<file path="src/rtl/wb_port_arbiter.sv">
// rtl/wb_port_arbiter.sv - register-file write port arbiter between pipeline writeback and long-latency results
module wb_port_arbiter #(
  parameter int DEPTH        = 2,
  parameter int STARVE_LIMIT = 4
) (
  input  logic        clk,
  input  logic        rst,
  input  logic [37:0] pipe_wb_back,
  input  logic        mdu_valid,
  output logic        mdu_ready,
  input  logic [4:0]  mdu_rd,
  input  logic [31:0] mdu_data,
  input  logic [4:0]  chk_rs,
  input  logic [4:0]  chk_rt,
  output logic        pend_hit_rs,
  output logic        pend_hit_rt,
  output logic        pend_busy,
  output logic        stall_req,
  output logic        rf_we,
  output logic [4:0]  rf_wa,
  output logic [31:0] rf_wd
);

  localparam int AW = (DEPTH > 1) ? $clog2(DEPTH) : 1;
  localparam int CW = $clog2(DEPTH + 1);
  localparam int SW = $clog2(STARVE_LIMIT + 1);

  logic [4:0]    rd_mem   [DEPTH];
  logic [31:0]   data_mem [DEPTH];
  logic [AW-1:0] wr_ptr;
  logic [AW-1:0] rd_ptr;
  logic [CW-1:0] count;
  logic [SW-1:0] starve_cnt;

  logic        pipe_we;
  logic [31:0] pipe_wd;
  logic [4:0]  pipe_rw;
  logic        pipe_occ;
  logic        fifo_empty;
  logic        fifo_full;
  logic        do_pop;
  logic        do_push;

  assign pipe_we = pipe_wb_back[37];
  assign pipe_wd = pipe_wb_back[36:5];
  assign pipe_rw = pipe_wb_back[4:0];

  // Outputs are forced quiet while reset is held, even though reset itself is asynchronous.
  assign pipe_occ   = rst && pipe_we && (pipe_rw != 5'd0);
  assign fifo_empty = (count == '0);
  assign fifo_full  = (count == CW'(DEPTH));

  assign mdu_ready = rst && !fifo_full;
  assign pend_busy = !fifo_empty;
  assign stall_req = (starve_cnt == SW'(STARVE_LIMIT));

  assign do_pop  = rst && !pipe_occ && !fifo_empty;
  assign do_push = mdu_valid && mdu_ready && (mdu_rd != 5'd0);

  always_comb begin
    rf_we = 1'b0;
    rf_wa = 5'd0;
    rf_wd = 32'd0;
    if (pipe_occ) begin
      rf_we = 1'b1;
      rf_wa = pipe_rw;
      rf_wd = pipe_wd;
    end else if (do_pop) begin
      rf_we = 1'b1;
      rf_wa = rd_mem[rd_ptr];
      rf_wd = data_mem[rd_ptr];
    end
  end

  // An entry is live when its distance from the head is below the occupancy count.
  always_comb begin
    logic [AW-1:0] offs;
    pend_hit_rs = 1'b0;
    pend_hit_rt = 1'b0;
    offs        = '0;
    for (int i = 0; i < DEPTH; i++) begin
      offs = AW'(i) - rd_ptr;
      if (CW'(offs) < count) begin
        if ((chk_rs != 5'd0) && (rd_mem[i] == chk_rs)) pend_hit_rs = 1'b1;
        if ((chk_rt != 5'd0) && (rd_mem[i] == chk_rt)) pend_hit_rt = 1'b1;
      end
    end
  end

  always_ff @(posedge clk) begin
    if (do_push) begin
      rd_mem[wr_ptr]   <= mdu_rd;
      data_mem[wr_ptr] <= mdu_data;
    end
  end

  always_ff @(posedge clk or negedge rst) begin
    if (!rst) begin
      wr_ptr <= '0;
      rd_ptr <= '0;
      count  <= '0;
    end else begin
      if (do_push) wr_ptr <= wr_ptr + 1'b1;
      if (do_pop)  rd_ptr <= rd_ptr + 1'b1;
      if (do_push && !do_pop)      count <= count + 1'b1;
      else if (do_pop && !do_push) count <= count - 1'b1;
    end
  end

  always_ff @(posedge clk or negedge rst) begin
    if (!rst) begin
      starve_cnt <= '0;
    end else if (fifo_empty || do_pop) begin
      starve_cnt <= '0;
    end else if (!stall_req) begin
      starve_cnt <= starve_cnt + 1'b1;
    end
  end

endmodule

</file>
<file path="config.mk">
export PLATFORM = asap7
export DESIGN_NAME = wb_port_arbiter
export DESIGN_NICKNAME = d
export VERILOG_FILES = /design/src/rtl/wb_port_arbiter.sv
export SDC_FILE = /design/constraint.sdc
export NUM_CORES = 1
export LEC_CHECK = 0
export ABC_CLOCK_PERIOD_IN_PS = 460
export BUFFER_PORTS_ARGS = -buffer_cell BUFx4_ASAP7_75t_R
export CAP_MARGIN = 30
export CORE_MARGIN = 3
export CORE_UTILIZATION = 58
export CORNER = TC
export DETAILED_ROUTE_END_ITERATION = 12
export MAX_ROUTING_LAYER = M5
export PLACE_DENSITY = 0.88
export SLEW_MARGIN = 20
export SYNTH_ARGS = -nofsm -noshare
export SYNTH_HDL_FRONTEND = slang
export SYNTH_SLANG_ARGS = --single-unit
</file>
<file path="constraint.sdc">
# times in ps, capacitances in fF
create_clock -name clk -period 460 [get_ports clk]
set_input_delay 0 -clock clk [delete_from_list [all_inputs] [get_ports clk]]
set_output_delay 0 -clock clk [all_outputs]
set_load 1 [all_outputs]
</file>
-- Yosys cells after proc, flatten, opt, wreduce, memory -nomap -nowiden
Memories as Yosys holds them, arrays and structs flattened.
Cells that the tools add are included.
- flip-flop bits (word level): 7
- bits in writable memories: 74
- output and inout port bits: 43
- logic and storage cells: 67
- memories kept: 2
- $add $sub $neg: 7
- magnitude comparators: 2
- equal/unequal tests: 7
- muxes and demuxes: 20
- reduce and logical (&&, ||, !) cells: 25
- memories (memory ; depth ; width ; read ports ; clocked after memory_dff ; wr ports ; RTL line ; RTL):
    data_mem ; 2 ; 32 ; 1 ; 0 ; 1 ; 29 ; logic [31:0] data_mem [DEPTH];
    rd_mem ; 2 ; 5 ; 3 ; 0 ; 1 ; 28 ; logic [4:0] rd_mem [DEPTH];
- operator list (kind ; count):
    $mux 32 ; 2
    $eq 5x5->1 ; 4
    $reduce_bool 5->1 ; 4
    $logic_and 1x1->1 ; 13
    $mux 1 ; 12
    $mux 5 ; 2
    $mux 3 ; 2
    $logic_not 1->1 ; 5
    $lt 1x2->1 ; 2
    $mux 2 ; 2
    $add 3x1->3 const B ; 1
    $eq 3x3->1 const B ; 1
    $add 1x1->1 const B ; 2
    $add 2x1->2 const B ; 1
    $eq 2x2->1 const B ; 1
    $logic_not 2->1 ; 1
    $ne 2x1->1 const B ; 1
    $reduce_bool 2->1 ; 1
    $sub 1x1->1 const A ; 2
    $sub 2x1->2 const B ; 1
    $logic_or 1x1->1 ; 1

-- Longest topological paths before layout
Gate-level depths: netlist of run 1.
- word-level depth: 9
- gate-level depth with buffers: 7
- depth with buffers taken out: 5

-- Worst setup path after synthesis of run 1
OpenSTA, ideal clock, no wires.
- path type: reg2reg
- start: register count[0]
- end: memory data_mem[0][10]
- setup time: 19.8 ps
- arrival: 237.5 ps
- setup slack: 202.7 ps
- cell stages (with the launch flop): 7
- path through: DFFASRHQNx1 -> INVx2 -> OA211x2 -> AND3x1 -> BUFx6f -> BUFx3 -> AO21x1
- longest elaborated chain between the ends: 7
- RTL lines (element ; RTL line ; RTL):
    start, declared ; 32 ; logic [CW-1:0] count;
    start signal, assigned ; 105 ; if (do_push && !do_pop) count <= count + 1'b1;
    start signal, assigned ; 106 ; else if (do_pop && !do_push) count <= count - 1'b1;
    $eq 2x2->1 ; 51 ; assign fifo_full = (count == CW'(DEPTH));
    $logic_not 1->1 ; 53 ; assign mdu_ready = rst && !fifo_full;
    $logic_and 1x1->1 ; 53 ;
    $logic_and 1x1->1 (2 in a row) ; 58 ; assign do_push = mdu_valid && mdu_ready && (mdu_rd != 5'd0);
    $mux 1 ; 91 ; if (do_push) begin
    $mux 1 (implied by the code) ; 93 ; data_mem[wr_ptr] <= mdu_data;
    end, declared ; 29 ;
Every way passes these cells.

-- Final worst setup path of run 1
- start: register rd_ptr
- end: output pend_hit_rs
- longest elaborated chain between the ends: 5
- elaborated cells between the ends (all ways): 7
- RTL lines (element ; RTL line ; RTL):
    start, declared ; 31 ; logic [AW-1:0] rd_ptr;
    start signal, assigned ; 104 ; if (do_pop) rd_ptr <= rd_ptr + 1'b1;
    $sub 1x1->1 ; 82 ; offs = AW'(i) - rd_ptr;
    $lt 1x2->1 ; 83 ; if (CW'(offs) < count) begin
    $mux 1 ; 83 ;
    $mux 1 ; 84 ; if ((chk_rs != 5'd0) && (rd_mem[i] == chk_rs)) pend_hit_rs = 1'b1;
    $mux 1 (*) ; 83 ;
    end, declared ; 15 ; output logic pend_hit_rs,
Mark *: on every way between the ends. The rest lies on a longest branch, timed or not.

==> metrics.cfg, run 1 <==
[outcome]
status = finished clean

[floorplan]
num_rows = 36
die-area_um2 = 262
die_width_um = 16.2
die_h_um = 16.2
boundaryPins = 131
start_util = 0.609
coreArea_um2 = 98.7

[timing]
rsz0062_at_grt = false
period_minus_slack_ps = 358
slew_viol_final = 0
max_slew_margin = 0.322
setup_viol = 0
post-route-period-util = 0.779
tns_ps = 0
hold_viol_final = 0
final.setup_skew_ps = 6.41
max_freq_mhz = 2790
worstMarginPinSlew_ps = 217

[global_route]
grt_pass1_wl_mm = 2.68
grt_overflow = 0
grt_max_degree = 75
grtUsageTotal = 0.102
grt_pass1_vias = 4925

[clocking]
root_buffer = BUFx2
clock-sinks = 81
numCtsBuffers = 9
clkSlewWorstSetupHoldPaths_ps = 49
clk_path_buf_depth = 2
cts_max_level = 3
clock_latency_ps = 67
cts_tree = built
cts_resized = 0

[synth]
seq_area_frac_synth = 0.403
synthCells = 440
avgSynthCellArea_um2 = 0.137
ys_ff_latch = 81
synth_warnings = 1
synthDistinctLibCells = 31
syn_area_um2 = 60.1

[cells_and_area]
finalNonFillerCells = 790
multiInputGateArea_um2 = 31.8
ff_latch_area_um2 = 24.2
final_common_cell = BUFx2
final_util = 0.871
final_cell_mix = 163 x BUFx2, 130 x BUFx4, 76 x NAND2x1
syn_to_final_growth_pct = 42.9
num_antenna_cells = 0
filler_cell_count = 359
nets = 801
drive_gt1_frac = 0.487

[routing]
totalWireLength_mm = 1.82
dr.pass1.iters = 4
ant_nets = 0
wire_per_inst_um = 2.30
vias = 5348
vias_per_cell = 6.77
drc = 0
drt_iter0_drc = 177

[run]
maxCapViolations = 0

[place]
hpwlAfterDp_mm = 1.16
port_buffers = 130
gp_congestion = 0.596
dp.cells = 620

[critical_path]
worstPathArrival_ps = 358
rr_startpoint = count[0]
critPathMaxFanout = 28
regToRegSetupSlack_ps = 114
r2r-end = data_mem[1][17]
critPathKind = reg2out
cp-start-kind = flop
critPathCaptureType = output port
required_ps = 460
ff2ff_path_depth = 7

[hold_path]
hold_depth = 5
min_path_type = in2reg
worstHoldEndpoint = data_mem[0][11]
hp-start = mdu_data[11]

[pwr]
p_leak_nw = 71.5
switching_power_w = 0.000443
power.total_w = 0.00125
p_comb_frac = 0.476
peakVddDrop_mv = 6.77
powerDensity_mw_per_mm2 = 14600
seqPwrFrac = 0.410
intPower_w = 0.000811
swShare = 0.353
power_frac_clock = 0.114

## per-layer routing
layer / vias up / global-route usage / wire length (µm)
M1: 2064 / - / -
M5: 0 / 0.0328 / 120
M3: 386 / 0.155 / 880
M7: - / - / 0
M2: 2808 / 0.152 / 584
M6: 0 / - / 0
M4: 90 / 0.0449 / 234
## logic make-up (layout without fill, tap and decap cells)
| group | after synthesis | after routing | synth area share |
|---|---|---|---|
| buffers and inverters | 38 | 310 | 0.0684 |
| DFF | 81 | 81 | 0.403 |
| xor gates and xnor gates | 24 | 24 | 0.0640 |
| other | 1 | 7 | 0.000727 |
| AOI/OAI and AO/OA | 124 | 124 | 0.208 |
| and+or+nand+nor | 172 | 172 | 0.256 |
## power by group through the flow
stage / Combinational [W] / Clock (W) / Sequential, W
after floorplan: 0.000431 / 0 / 0.000506
after global placement: 0.000505 / 0 / 0.000519
after detailed placement: 0.000513 / 0 / 0.000521
after CTS: 0.000577 / 0.000141 / 0.000511
after global routing: 0.000624 / 0.000149 / 0.000520
final: 0.000597 / 0.000143 / 0.000514
## worst max-delay path, cell delays in order, from the launching register on
cell and delay, ps:
DFFASRHQNx1 71, INVx2 65, OAI21x1 43, AND4x1 39, AND3x1 26, OA21x2 22
BUFx4 23
## layout make-up
type	count	area share
multi-input combinational	320	0.370
clock buffer	12	0.0165
timing repair buffer	289	0.291
sequential	81	0.282
tie	7	0.00356
inverter	5	0.00288
tap	72	0.0244
clock inverter	4	0.0102
## timing repair
item,CTS,global route
hold buffers,130,24
setup buffers,0,0
endpoints found under the hold margin,82,14
## stage by stage
stage / cell area, µm² / worst slack, ps / hold slack (ps)
after floorplan: 60.4 / 203 / -21.2
after global placement: 72.4 / 169 / 5.48
after detailed placement: 72.4 / 160 / 5.71
after CTS: 84.2 / 105 / -43.4
after global routing: 85.9 / 86.6 / 0.220
final: 85.9 / 102 / 3.58
## state kept, by name, summed over array words and instances (netlist names)
signal and flops:
count 2, rd_ptr 1, wr_ptr 1, rd_mem 10, starve_cnt 3, data_mem 64
## how the worst max path moves through the flow
stage | slack (ps) | from | end | depth (start not counted)
finish | 102 | rd_ptr | pend_hit_rs | 6
detailed placement | 160 | count[0] | data_mem[0][7] | 6
global route | 87 | rd_ptr | pend_hit_rs | 6
CTS | 105 | rd_ptr | pend_hit_rs | 6
global placement | 169 | count[0] | data_mem[0][20] | 6
floorplan | 203 | count[0] | data_mem[0][10] | 6
## synth_stat cells (all sizes together)
cell / n / area share
INV: 5 / 0.0039
AND2: 2 / 0.0029
DFFASRHQN: 7 / 0.044
XNOR2: 13 / 0.035
NOR3: 1 / 0.0027
OR5: 4 / 0.0078
OAI21: 2 / 0.0039
AOI21: 1 / 0.0019
AND3: 9 / 0.015
AO21: 75 / 0.11
AO33: 5 / 0.012
AO221: 1 / 0.0024
DFFHQN: 74 / 0.36
OR3: 1 / 0.0015
AND4: 2 / 0.0034
NAND2: 76 / 0.11
OAI22: 1 / 0.0024
OA21: 4 / 0.0068
NOR2: 75 / 0.11
AO32: 33 / 0.064
TIEHI: 1 / 0.00073
OA211: 2 / 0.0039
OR4: 2 / 0.0034
BUF: 33 / 0.064
XOR2: 11 / 0.029
(Power assumes the default switching activity.)
==> inputs of run 2 (changes only) <==
Settings changed: ABC_CLOCK_PERIOD_IN_PS 460 to 360, CORE_UTILIZATION 58 to 54, PLACE_DENSITY 0.88 to 0.82.
Clock period 460 ps to 360 ps, I/O delays scaled along.
==> run 2 against run 1 <==
  * Clock skew is 0.63 ps lower
  * Sequential share of layout area rose by 0.17 points
  * Global-route usage is 1.1 points lower
  * First-iteration DRC count is 33% lower
  * Non-clock buffer count down 1
  * Sequential power up 28%
  * Worst hold slack better by 0.57 ps
  * Largest power group unchanged
  * Highest routed layer unchanged
==> metrics.cfg, run 2 (same netlist as run 1, synthesis figures left out) <==
[pwr]
power.total_w = 0.00157
powerDensity_mw_per_mm2 = 18400
peakVddDrop_mv = 8.29
p_leak_nw = 71.3

[timing]
final.setup_skew_ps = 5.78
hold_ws_ps = 4.15
tns_ps = 0
post-route-period-util = 0.932
slew_viol_final = 0
max_freq_mhz = 2980
max_slew_margin = 0.471
worstMarginPinSlew_ps = 169
hold_viol_final = 0
setup_viol = 0
rsz0062_at_grt = false
period_minus_slack_ps = 336

[critical_path]
cp-start-kind = flop
worstPathArrival_ps = 336
cp_top_family = simple AND/OR/NAND/NOR gates
cp_cell_sequence = NAND2x1, AND3x4, AO32x1, BUFx4
required_ps = 360
crit_start = count[1]
ff2ff_path_depth = 7
critPathMaxFanout = 41
slowest_stage = DFFASRHQNx1
critPathKind = reg2out
critPathCaptureType = output port
critical_path_cell_count = 4
rr_startpoint = count[0]
cp.buffers_inverters = 1
slowest_delay_ps = 93

[place]
hpwlAfterDp_mm = 1.14
port_buffers = 130
gp_congestion = 0.582

[cells_and_area]
largest_registers = data_mem x64, rd_mem x10, starve_cnt x3
final_cell_mix = 163 x BUFx2, 130 x BUFx4, 76 x NAND2x1
syn_to_final_growth_pct = 42.0
top_register = data_mem
nets = 800
largest_register_ffs = 64
drive_gt1_frac = 0.485
filler_cell_count = 480
num_antenna_cells = 0
final_common_cell = BUFx2

[clocking]
postCtsHoldBufs = 128
clock_latency_ps = 64
clk_path_buf_depth = 2
cts_setup_buffers = 0
root_buffer = BUFx2
clock-sinks = 81
cts_max_level = 3
numCtsBuffers = 9
clkSlewWorstSetupHoldPaths_ps = 36
cts_resized = 0
cts_tree = built

[routing]
dr.pass1.iters = 4
wl_m3_um = 796
drt_iter0_drc = 119
drc = 0
wire_per_inst_um = 2.16
totalWireLength_mm = 1.71
vias = 5279
vias_per_cell = 6.67
ant_nets = 0
route.m4.wl_um = 230
drt-m2-wl_um = 547

[global_route]
grt_pass1_wl_mm = 2.52
grt_max_degree = 75
grtUsageTotal = 0.0910
grt_pass1_vias = 4849
grt_overflow = 0

[outcome]
status = finished clean

[floorplan]
start_util = 0.560
boundaryPins = 131
die_h_um = 16.6
num_rows = 38
coreArea_um2 = 107
die_width_um = 16.6
die-area_um2 = 274

[hold_path]
min_path_type = in2async

[run]
maxCapViolations = 0

==> run 2: cell types whose count changed in the layout (fill, tap and decap cells not counted), sizes merged <==
cell,before,now
CKINVDC,2,0
INV,7,6
==> run 2: area by class of cell <==
class | instances | area (µm²) | area share
clock buffers | 13 | 1.49 | 0.0174
clock inverters | 1 | 0.0729 | 0.000854
inverters | 5 | 0.248 | 0.00290
multi-input cells | 320 | 31.8 | 0.372
flip-flops and latches | 81 | 24.2 | 0.284
well taps | 76 | 2.22 | 0.0259
tie cells | 7 | 0.306 | 0.00358
repair buffers | 288 | 25.1 | 0.294
==> run 2: worst paths after layout <==
check                           slack [ps]              end
worst max-delay path                    24         rf_wd[2]
worst min-delay path                     4           wr_ptr
worst max register to register          26  data_mem[1][27]
worst min register to register          72  data_mem[0][18]
max in group asynchronous              332           rd_ptr
min in group clk                         9  data_mem[1][23]
==> run 2: routing by layer <==
metal  global-route usage  up-vias  share of wire
M3                  0.138      362           0.47
M5                 0.0325        0          0.077
M4                 0.0424       97           0.13
M1                      -     2060              -
M2                  0.130     2760           0.32
M7                      -        -              0
M6                      -        0              0
==> run 2: where the power goes <==
part	switching, W	internal, W	total (W)
logic	0.000309	0.000447	0.000756
clock network	0.0000864	0.0000730	0.000159
registers	0.000144	0.000512	0.000656
total	0.000540	0.00103	0.00157
==> run 2: through the flow <==
stage | std cells | util | area (µm²) | setup WS, ps
after floorplan | 446 | - | 60.4 | 103
after global placement | 624 | 0.676 | 72.7 | 75.5
after detailed placement | 624 | 0.676 | 72.7 | 71.2
after CTS | 766 | 0.778 | 83.6 | 27.4
after global routing | 791 | 0.795 | 85.4 | 11.3
final | 791 | 0.795 | 85.4 | 24.5
==> run 2: tightest hold or removal path: stages <==
cell and delay [ps]:
BUFx2 13, BUFx2 16, BUFx2 16, BUFx4 28
BUFx2 30
==> inputs of run 3 (changes only) <==
Settings changed: ABC_CLOCK_PERIOD_IN_PS 360 to 280, CORE_UTILIZATION 54 to 48, PLACE_DENSITY 0.82 to 0.78.
Clock period 360 ps to 280 ps, I/O delays scaled along.
==> run 3 against run 2 <==
  * The flow now finishes with violations (setup timing)
  * Clock power is 55% higher
  * Routed wire length up 1.5%
  * Critical path type unchanged
  * Worst hold slack worse by 2.2 ps
==> metrics.cfg, run 3 (same netlist as run 1, synthesis figures left out) <==
[timing]
rsz0062_at_grt = true
max_slew_margin = 0.752
setup_viol = 16
period_minus_slack_ps = 284
final.setup_skew_ps = 3.85
hold_ws_ps = 1.99
slew_viol_final = 0
setup_slack_ps = -4.39
post-route-period-util = 1.02
hold_viol_final = 0
worstMarginPinSlew_ps = 79.4
max_freq_mhz = 3520

[floorplan]
die-area_um2 = 296
num_rows = 40
coreArea_um2 = 120
die_width_um = 17.2
die_h_um = 17.2
start_util = 0.501
boundaryPins = 131

[run]
maxCapViolations = 0

[cells_and_area]
largest_registers = data_mem x64, rd_mem x10, starve_cnt x3
nets = 781
finalNonFillerCells = 778
drive_gt1_frac = 0.476
final_common_cell = BUFx4
final_cell_mix = 138 x BUFx4, 116 x BUFx2, 76 x NAND2x1
largest_register_ffs = 64
syn_to_final_growth_pct = 42.3
top_register = data_mem
num_antenna_cells = 0

[critical_path]
r2r-end = data_mem[1][17]
cp-start-kind = flop
regToRegSetupSlack_ps = 0.1
critPathCaptureType = output port
slowest_delay_ps = 77
critPathKind = reg2out
cp_cell_sequence = BUFx6f, OA21x2, OR4x1, NOR3x1, OA21x2, BUFx6f
slowest_stage = DFFASRHQNx1
critPathMaxFanout = 3
ff2ff_path_depth = 7
worstPathArrival_ps = 284
required_ps = 280
rr_startpoint = count[1]

[clocking]
numCtsBuffers = 9
cts_max_level = 3
cts_tree = built
root_buffer = BUFx4
clock_latency_ps = 63
clk_path_buf_depth = 2
clock-sinks = 81
clkSlewWorstSetupHoldPaths_ps = 25

[routing]
drt_iter0_drc = 148
totalWireLength_mm = 1.73
ant_nets = 0
vias_per_cell = 6.56
route.m4.wl_um = 211
wire_per_inst_um = 2.23
drt-m2-wl_um = 574
vias = 5104
drc = 0
dr.pass1.iters = 4
wl_m3_um = 797

[place]
dp.cells = 638
gp_congestion = 0.592
port_buffers = 130
hpwlAfterDp_mm = 1.22

[hold_path]
hold_depth = 4
worstHoldEndpoint = rd_mem[0][2]
hp-start = mdu_rd[2]
min_path_type = in2reg

[outcome]
status = finished with violations
violations = setup timing

[global_route]
grtUsageTotal = 0.0893
grt_pass1_vias = 5004
grt_pass1_wl_mm = 2.61
grt_max_degree = 47
grt_overflow = 0

[pwr]
peakVddDrop_mv = 13.7
p_leak_nw = 73.5
powerDensity_mw_per_mm2 = 23600
power.total_w = 0.00202

run 3: through the flow:
stage / utilization / instance area [µm²] / setup WS (ps) / TNS [ps]
after global placement: 0.614 / 73.7 / 23.8 / 0
after floorplan: - / 60.4 / 22.7 / 0
after CTS: 0.708 / 85.1 / -8.95 / -18.7
after detailed placement: 0.614 / 73.7 / 20.5 / 0
final: 0.713 / 85.6 / -4.39 / -24.0
after global routing: 0.713 / 85.6 / -14.7 / -384
run 3: worst max path at each step:
stage	start	slack, ps	cells after the start	to
floorplan	count[0]	23	6	data_mem[0][10]
global placement	count[0]	24	5	data_mem[0][4]
detailed placement	count[0]	20	5	data_mem[0][6]
CTS	rd_ptr	-9	6	pend_hit_rs
global route	rd_ptr	-15	4	rf_wd[6]
finish	rd_ptr	-4	6	pend_hit_rs
run 3: cell type report:
type,instances,area [µm²]
Fill cell,581,34.5
Clock buffer,14,1.82
Timing Repair Buffer,269,24.6
Tap cell,80,2.33
Clock inverter,2,0.190
Tie cell,7,0.306
Multi-Input combinational cell,320,31.8
Sequential cell,81,24.2
Inverter,5,0.262
run 3: repair_timing:
action / 4_1_cts / 5_1_grt
hold buffers: 114 / 0
resized for setup: 11 / 13
cloned: 0 / 1
setup buffers: 9 / 1
setup endpoints to repair: 39 / 102
pin swaps: 5 / 3
endpoints found under the hold margin: 82 / 0
run 3: worst max-delay path, delay by kind of cell, from the launching register on:
family / cells / cell delay [ps]
simple gates: 2 / 51
compound gates: 2 / 49
buf+inv: 2 / 43
flops: 1 / 77
run 3: layer usage:
layer / global-route usage / vias to the layer above / part of all wire
M7: - / - / 0
M6: - / 0 / 0
M5: 0.0385 / 0 / 0.085
M4: 0.0392 / 99 / 0.12
M3: 0.134 / 315 / 0.46
M2: 0.126 / 2666 / 0.33
M1: - / 2024 / -
run 3: where the power goes:
group | leakage [nW] | total [W] | switching [W] | internal, W
clock network | 2.60 | 0.000246 | 0.000120 | 0.000126
logic | 52.7 | 0.000942 | 0.000390 | 0.000552
registers | 18.2 | 0.000836 | 0.000177 | 0.000659
total | 73.5 | 0.00202 | 0.000688 | 0.00134
